===== src/rtl/vga_scan_ctrl_pkg.sv =====
// Shared VGA 640x480@60 timing constants and sync bundle type, used by the
// scan controller and the downstream display stage.
package vga_scan_ctrl_pkg;
  localparam int VGA_H_ACTIVE = 640;
  localparam int VGA_H_FP     = 16;
  localparam int VGA_H_SYNC   = 96;
  localparam int VGA_H_BP     = 48;
  localparam int VGA_V_ACTIVE = 480;
  localparam int VGA_V_FP     = 10;
  localparam int VGA_V_SYNC   = 2;
  localparam int VGA_V_BP     = 33;
  localparam int VGA_H_TOTAL  = VGA_H_ACTIVE + VGA_H_FP + VGA_H_SYNC + VGA_H_BP;
  localparam int VGA_V_TOTAL  = VGA_V_ACTIVE + VGA_V_FP + VGA_V_SYNC + VGA_V_BP;

  localparam int CNT_W   = 10;
  localparam int ADDR_W  = 19;
  localparam int FIELD_W = 400;

  typedef struct packed {
    logic hsync_n;
    logic vsync_n;
    logic blank_n;
  } sync_t;

  localparam sync_t SYNC_RST = '{hsync_n: 1'b1, vsync_n: 1'b1, blank_n: 1'b0};

  // True when c lies in [lo, lo+len).
  function automatic logic in_window(logic [CNT_W-1:0] c, int lo, int len);
    return (c >= CNT_W'(lo)) && (c < CNT_W'(lo + len));
  endfunction
endpackage


===== src/rtl/sync_delay_line.sv =====
// Resettable WIDTH x DEPTH shift register; DEPTH=0 is a plain wire.
module sync_delay_line #(
  parameter int              WIDTH   = 1,
  parameter int              DEPTH   = 2,
  parameter logic [WIDTH-1:0] RST_VAL = '0
) (
  input  logic             clk,
  input  logic             resetn,
  input  logic [WIDTH-1:0] d,
  output logic [WIDTH-1:0] q
);
  if (DEPTH == 0) begin : g_wire
    assign q = d;
  end else begin : g_pipe
    logic [DEPTH-1:0][WIDTH-1:0] pipe;

    always_ff @(posedge clk or negedge resetn) begin
      if (!resetn) begin
        pipe <= {DEPTH{RST_VAL}};
      end else begin
        pipe[0] <= d;
        for (int i = 1; i < DEPTH; i++) pipe[i] <= pipe[i-1];
      end
    end

    assign q = pipe[DEPTH-1];
  end
endmodule


===== src/rtl/vga_scan_ctrl.sv =====
// VGA raster scan controller: h/v counters, incrementing pixel address,
// delayed sync/blank, frame pulses and a per-frame playfield snapshot.
module vga_scan_ctrl
  import vga_scan_ctrl_pkg::*;
#(
  parameter int H_ACTIVE = VGA_H_ACTIVE,
  parameter int H_FP     = VGA_H_FP,
  parameter int H_SYNC   = VGA_H_SYNC,
  parameter int H_BP     = VGA_H_BP,
  parameter int V_ACTIVE = VGA_V_ACTIVE,
  parameter int V_FP     = VGA_V_FP,
  parameter int V_SYNC   = VGA_V_SYNC,
  parameter int V_BP     = VGA_V_BP,
  parameter int SYNC_DLY = 2
) (
  input  logic               clk,
  input  logic               resetn,
  input  logic [FIELD_W-1:0] field_in,
  output logic [FIELD_W-1:0] field_out,
  output logic [ADDR_W-1:0]  ADDR,
  output logic [CNT_W-1:0]   hcount,
  output logic [CNT_W-1:0]   vcount,
  output logic               hsync_n,
  output logic               vsync_n,
  output logic               blank_n,
  output logic               frame_start,
  output logic               vblank_start
);
  localparam int H_TOTAL = H_ACTIVE + H_FP + H_SYNC + H_BP;
  localparam int V_TOTAL = V_ACTIVE + V_FP + V_SYNC + V_BP;

  // started holds the counters at (0,0) for the first clock after reset so
  // that cycle can carry the frame_start pulse.
  logic             started;
  logic [CNT_W-1:0] h_nxt, v_nxt;
  logic             home_nxt, vis_nxt;
  sync_t            s_raw, s_dly;

  always_comb begin
    h_nxt = hcount;
    v_nxt = vcount;
    if (started) begin
      if (hcount == CNT_W'(H_TOTAL - 1)) begin
        h_nxt = '0;
        v_nxt = (vcount == CNT_W'(V_TOTAL - 1)) ? '0 : vcount + 1'b1;
      end else begin
        h_nxt = hcount + 1'b1;
      end
    end
  end

  assign home_nxt = (h_nxt == '0) && (v_nxt == '0);
  assign vis_nxt  = (h_nxt < CNT_W'(H_ACTIVE)) && (v_nxt < CNT_W'(V_ACTIVE));

  always_ff @(posedge clk or negedge resetn) begin
    if (!resetn) begin
      started      <= 1'b0;
      hcount       <= '0;
      vcount       <= '0;
      ADDR         <= '0;
      frame_start  <= 1'b0;
      vblank_start <= 1'b0;
      field_out    <= '0;
    end else begin
      started      <= 1'b1;
      hcount       <= h_nxt;
      vcount       <= v_nxt;
      frame_start  <= home_nxt;
      vblank_start <= (h_nxt == '0) && (v_nxt == CNT_W'(V_ACTIVE));
      // Address only advances on visible pixels, so it already holds
      // y*H_ACTIVE-1 when the next visible line begins.
      if (home_nxt)     ADDR <= '0;
      else if (vis_nxt) ADDR <= ADDR + 1'b1;
      if (hcount == '0 && vcount == CNT_W'(V_ACTIVE)) field_out <= field_in;
    end
  end

  always_comb begin
    s_raw.hsync_n = !in_window(hcount, H_ACTIVE + H_FP, H_SYNC);
    s_raw.vsync_n = !in_window(vcount, V_ACTIVE + V_FP, V_SYNC);
    s_raw.blank_n = started && (hcount < CNT_W'(H_ACTIVE)) && (vcount < CNT_W'(V_ACTIVE));
  end

  sync_delay_line #(
    .WIDTH  ($bits(sync_t)),
    .DEPTH  (SYNC_DLY),
    .RST_VAL(SYNC_RST)
  ) u_sync_dly (
    .clk   (clk),
    .resetn(resetn),
    .d     (s_raw),
    .q     (s_dly)
  );

  assign hsync_n = s_dly.hsync_n;
  assign vsync_n = s_dly.vsync_n;
  assign blank_n = s_dly.blank_n;
endmodule

===== config.mk =====
export PLATFORM = ihp-sg13g2
export DESIGN_NAME = vga_scan_ctrl
export DESIGN_NICKNAME = d
export VERILOG_FILES = /design/src/rtl/vga_scan_ctrl_pkg.sv /design/src/rtl/sync_delay_line.sv /design/src/rtl/vga_scan_ctrl.sv
export SDC_FILE = /design/constraint.sdc
export NUM_CORES = 1
export LEC_CHECK = 0
export ABC_CLOCK_PERIOD_IN_PS = 2050
export BUFFER_PORTS_ARGS = -buffer_cell sg13g2_buf_1
export CAP_MARGIN = 10
export CORE_MARGIN = 25
export CORE_UTILIZATION = 38
export CTS_CLUSTER_SIZE = 5
export DETAILED_ROUTE_END_ITERATION = 6
export GPL_TIMING_DRIVEN = 0
export MAX_ROUTING_LAYER = Metal4
export PLACE_DENSITY = 0.67
export SETUP_SLACK_MARGIN = 0.4
export SLEW_MARGIN = 20
export SYNTH_ARGS = -nofsm -noshare
export SYNTH_HDL_FRONTEND = slang
export SYNTH_HIERARCHICAL = 1
export SYNTH_SLANG_ARGS = --single-unit

===== constraint.sdc =====
create_clock -name clk -period 2.05 [get_ports clk]
set_input_delay 0.205 -clock clk [delete_from_list [all_inputs] [get_ports clk]]
set_output_delay 0.205 -clock clk [all_outputs]
set_load 0.01 [all_outputs]

======== Yosys cells after proc, flatten, opt, wreduce, memory -nomap -nowiden ========
Index checks and enable logic that the tools add are counted.
cells by class
  add/subtract/negate cells ............... 3
  $mul .................................... 0
  div/mod/pow operators ................... 0
  order comparisons ....................... 8
  eq/ne operators ......................... 4
  shift operators ......................... 0
  mux-type cells .......................... 7
  bitwise operators ....................... 0
  reduce and logical (&&, ||, !) cells .... 14
operator list
  operator                 number
  $mux W10                 5
  $mux W19                 2
  $logic_not A10 Y1        3
  $lt A10 B10 Y1 const B   3
  $lt A10 B9 Y1 const B    3
  $add A10 B1 Y10 const B  2
  $eq A10 B10 Y1 const B   2
  $eq A10 B9 Y1 const B    2
  $add A19 B1 Y19 const B  1
  $ge A10 B10 Y1 const B   1
  $ge A10 B9 Y1 const B    1
  $logic_and A1 B1 Y1      8
  $logic_not A1 Y1         2
  $reduce_bool A2 Y1       1
word-level totals
  register bits after elaboration ......... 448
  latch bits .............................. 0
  RAM bits ................................ 0
  memory bits (read-only) ................. 0
  input port bits ......................... 402
  output and inout port bits .............. 444
  logic and storage cells ................. 45
  memories kept ........................... 0

======== Longest topological paths before layout ========
  depth in word-level cells ............... 8
  depth in mapped cells ................... 11
  depth with buffers taken out ............ 7

======== Cells and area by module ========
The synthesis kept the hierarchy.
modules (own cells, without submodules)
  module           instances  cells an instance  area an instance (µm²)  sequential area each (µm²)
  vga_scan_ctrl    1          1107               31786.5                 21653.0
  sync_delay_line  1          13                 344.7                   293.9

======== Least setup slack after synthesis ========
No wires, ideal clock.
  path kind ............................... register to register
  start point ............................. reg hcount[0]
  end point ............................... reg ADDR[12]
  setup time .............................. 0.118 ns
  arrival ................................. 1.402 ns
  required time ........................... 1.932 ns
  setup slack ............................. 0.530 ns
  cell stages (with the launch flop) ...... 11
  buffers on the path ..................... 3
  clock period less this slack ............ 1.520 ns
  cells stage by stage .................... dfrbpq_1 -> buf_8 -> and4_1 -> nand2_1 -> buf_4 -> or2_1 -> o21ai_1 -> nand4_1 -> nor4_2 -> buf_8 -> nor2_1
on the way
  word-level cells in the longest chain between the ends .. 6
  elaborated cells on any way between the ends .. 14
  those cells by class .................... add/sub (1); order compare (2); eq/ne (1); mux (5); reduce/logical (5)
RTL lines
  item                                               line                                      text
  start: declaration                                 vga_scan_ctrl.sv:21                       output logic [CNT_W-1:0] hcount,
  start signal: assignment                           vga_scan_ctrl.sv:66                       hcount <= h_nxt;
  $add A10 B1 Y10 or $eq A10 B10 Y1 (tied branches)  vga_scan_ctrl.sv:47, vga_scan_ctrl.sv:43
  $mux W10                                           vga_scan_ctrl.sv:43                       if (hcount == CNT_W'(H_TOTAL - 1)) begin
  $mux W10                                           vga_scan_ctrl.sv:42                       if (started) begin
  $logic_not A10 Y1                                  vga_scan_ctrl.sv:52                       assign home_nxt = (h_nxt == '0) && (v_nxt == '0);
  $logic_and A1 B1 Y1 (*)                            vga_scan_ctrl.sv:52
  named net home_nxt                                 vga_scan_ctrl.sv:36                       logic home_nxt, vis_nxt;
  $mux W19 or $reduce_bool A2 Y1 (tied branches)     n/a
  end signal: assignment                             vga_scan_ctrl.sv:73                       else if (vis_nxt) ADDR <= ADDR + 1'b1;
  end: declaration                                   vga_scan_ctrl.sv:20                       output logic [ADDR_W-1:0] ADDR,
Mark *: on every way through the listed nets, which the timed path passes. The rest lies on a longest branch.
A chain may end at the register's enable or synchronous reset.

======== Worst setup path in the final report ========
  start point ............................. reg hcount[9]
  end point ............................... reg hcount[5]
on the way
  word-level cells in the longest chain between the ends .. 3
RTL lines
  item                line                 text
  $eq A10 B10 Y1      vga_scan_ctrl.sv:43
  $mux W10            vga_scan_ctrl.sv:43
  $mux W10            vga_scan_ctrl.sv:42
  named net h_nxt[5]  vga_scan_ctrl.sv:35  logic [CNT_W-1:0] h_nxt, v_nxt;
The timed path passes the listed nets, and every way through them passes these cells.

==> results.sh <==
export IMPL_outcome="finished with violations"
export IMPL_violations="max-fanout violations"
export IMPL_clk_insertion_delay_late_ps=350
export IMPL_crit_path_end_kind="register"
export IMPL_gp_congestion=0.8905
export IMPL_crit_arrival_ps=2000
export IMPL_synthCells=1120
export IMPL_track_usage_pct=16.00
export IMPL_cts_tree="built"
export IMPL_ys_ff_latch=448
export IMPL_multi_input_area_mm2=0.009348
export IMPL_fin_crit_ps=1798
export IMPL_yosys_top_cells_count="dfrbpq_1 (448), mux2_1 (401), buf_2 (36)"
export IMPL_antenna_left=0
export IMPL_worstReg2RegStart="hcount[9]"
export IMPL_fin_area_mm2=0.04990
export IMPL_crit_fanout=3
export IMPL_yosysSeqAreaShare_pct=68.30
export IMPL_rsz0062_at_grt="yes"
export IMPL_nWellTaps=0
export IMPL_drt_iter0_drc=1076
export IMPL_worstHoldStart="field_in[194]"
export IMPL_cts_buffers=107
export IMPL_grt_pass1_vias=15000
export IMPL_antenna_found_initial=1
export IMPL_grt_overflow_total=0
export IMPL_dieArea_mm2=0.1161
export IMPL_drt_pass1_iterations=5
export IMPL_tightest_slew_ps=281.0
export IMPL_period_share_pct=87.72
export IMPL_placed_area_mm2=0.03921
export IMPL_clockBufferDepth=3
export IMPL_clk_pin_slew_ps=20
export IMPL_dp_hpwl_um=86320
export IMPL_post_synth_top_area_cell="dfrbpq_1"
export IMPL_max_freq_ghz=0.5561
export IMPL_htreeDepth=4
export IMPL_hold_worst_slack_ps=48.95
export IMPL_clock_sinks=448
export IMPL_port_buffers=845
export IMPL_hold_path_class="input port to register"
export IMPL_grt_pass1_wl_um=143500
export IMPL_power_density_mw_per_mm2=489.4
export IMPL_chipWidth_um=340.8
export IMPL_ir_drop_uv=10260
export IMPL_die_y_um=340.8
export IMPL_crit_start="hcount[9]"
export IMPL_nFillCells=3692
export IMPL_place_ws_ps=-439.8
export IMPL_yosysUniqueCellTypes=31
export IMPL_synth_ff_type="dfrbpq_1"
export IMPL_area_growth_pct=55.29
export IMPL_syn_area_mm2=0.03213
export IMPL_setup_ws_ps=251.8
export IMPL_finalSetupViolations=0
export IMPL_post_drt_wl_per_cell_um=47.09
export IMPL_cts_root_buf="buf_16"
export IMPL_synth_warnings=4
export IMPL_num_rows=76
export IMPL_hold_viol_final=0
export IMPL_nets=2779
export IMPL_utilization_pct=59.91
export IMPL_vias=14540
export IMPL_drv_fanout=1
export IMPL_fin_setup_tns_ps=0
export IMPL_yosysMostFrequentCell="dfrbpq_1"
export IMPL_max_slew_margin_rel_pct=88.79
export IMPL_synth_nets=1522
export IMPL_core_area_mm2=0.08329
export IMPL_pin_count=846
export IMPL_grt_max_degree=17
export IMPL_report_final_slew_viol_count=0
export IMPL_worst_setup_path_start_kind="register"
export IMPL_leakagePower_uw=2.654
export IMPL_r2r_slack_ps=250
export IMPL_avgSynthCellArea_um2=28.69
export IMPL_cp_required_ps=2250
export IMPL_wirelength_um=112300
export IMPL_start_util_pct=38.58
export IMPL_synth_area_top_cells="dfrbpq_1 (68%), mux2_1 (23%), buf_2 (1.0%)"
export IMPL_via_per_inst=6.093
export IMPL_crit_type="register to register"
export IMPL_cap_violations=0
export IMPL_route_detailed_drc=0
export IMPL_netlist_area_leader_share_pct=68.30
export IMPL_drive_gt1_share_pct=12.97
export IMPL_fin_skew_ps=16.49
export IMPL_seqCellArea_mm2=0.02197
cell type report:
| class | instances | area share, % |
|---|---|---|
| antenna | 4 | 0.04364 |
| buffer | 76 | 4.091 |
| clock buffer | 113 | 10.27 |
| clock inverter | 1 | 0.01455 |
| inverter | 8 | 0.1164 |
| multi-input combinational | 587 | 18.73 |
| sequential | 448 | 44.03 |
| tie | 1 | 0.01455 |
| timing repair buffer | 1148 | 22.69 |
cell usage in the layout, fill, tap and decap left out, types with 8 or more instances in the layout:
cell / count
xor2_1: 21
dfrbpq_1: 437
mux2_1: 401
dlygate4sd3_1: 90
buf_8: 44
xnor2_1: 13
buf_16: 188
buf_1: 989
buf_2: 19
o21ai_1: 13
nand4_1: 10
and4_1: 8
dfrbpq_2: 11
nor2_2: 20
nand2_1: 20
nand3_1: 20
stage by stage:
| step | power [uW] | cells |
|---|---|---|
| after detailed placement | 12980 | 2096 |
| after CTS | 24230 | 2297 |
| after global routing | 24880 | 2383 |
| after floorplan | 12490 | 1120 |
| after global placement | 13280 | 1965 |
| final | 24420 | 2386 |
worst max-delay path, cell delays in order (launching register included):
cell,delay [ps]
dfrbpq_2,190
buf_8,80
buf_16,70
and2_2,90
buf_1,70
buf_2,70
buf_1,60
buf_1,60
buf_1,70
buf_1,80
buf_1,70
buf_1,60
buf_1,60
buf_1,60
buf_2,70
buf_2,80
buf_2,80
buf_1,70
buf_1,60
buf_1,70
a21oi_2,70
nand2_2,50
o21ai_1,40
flip-flops by register name (all words and copies together) (netlist names):
signal                  cells
u_sync_dly/q                3
ADDR                       19
frame_start                 1
started                     1
vcount                     10
hcount                     10
field_out                 400
u_sync_dly/g_pipe.pipe      3
vblank_start                1
final timing paths:
kind | end | depth (start not counted)
max | hcount[5] | 22
min | field_out[194] | 2
max reg2reg | hcount[5] | 22
min reg2reg | u_sync_dly/q[0] | 0
max in group asynchronous | field_out[356] | 6
min in group asynchronous | field_out[315] | 3
per-layer routing:
layer	part of all wire (%)	track usage, %	wire [um]
Metal2	50	26.54	55850
Metal3	47	20.09	53260
Metal4	2.9	0.3161	3237
Metal5	0	-	0
logic make-up (layout without fill, tap and decap cells):
family | Yosys count | count (layout) | synth area share [%]
flops | 448 | 448 | 68.30
mux | 401 | 401 | 22.64
simple gates | 129 | 129 | 3.874
buf+inv | 84 | 1346 | 2.936
xor+xnor | 34 | 34 | 1.536
compound gates | 23 | 23 | 0.6833
other cells | 1 | 5 | 0.02259
report_power, final:
part / switching (uW) / total [uW] / internal (uW)
Sequential: 97.7 / 12100 / 12000
Combinational: 526 / 1050 / 526
Clock: 3250 / 11200 / 7970
Total: 3870 / 24400 / 20500
timing repair:
action                     in CTS  in global routing
gates resized for setup       175                180
hold endpoints to repair       48                 42
hold buffers                   48                 42
setup buffers                  39                 43
setup endpoints to repair     420                402
pin swaps                      27                 17
(Power assumes the default switching activity.)
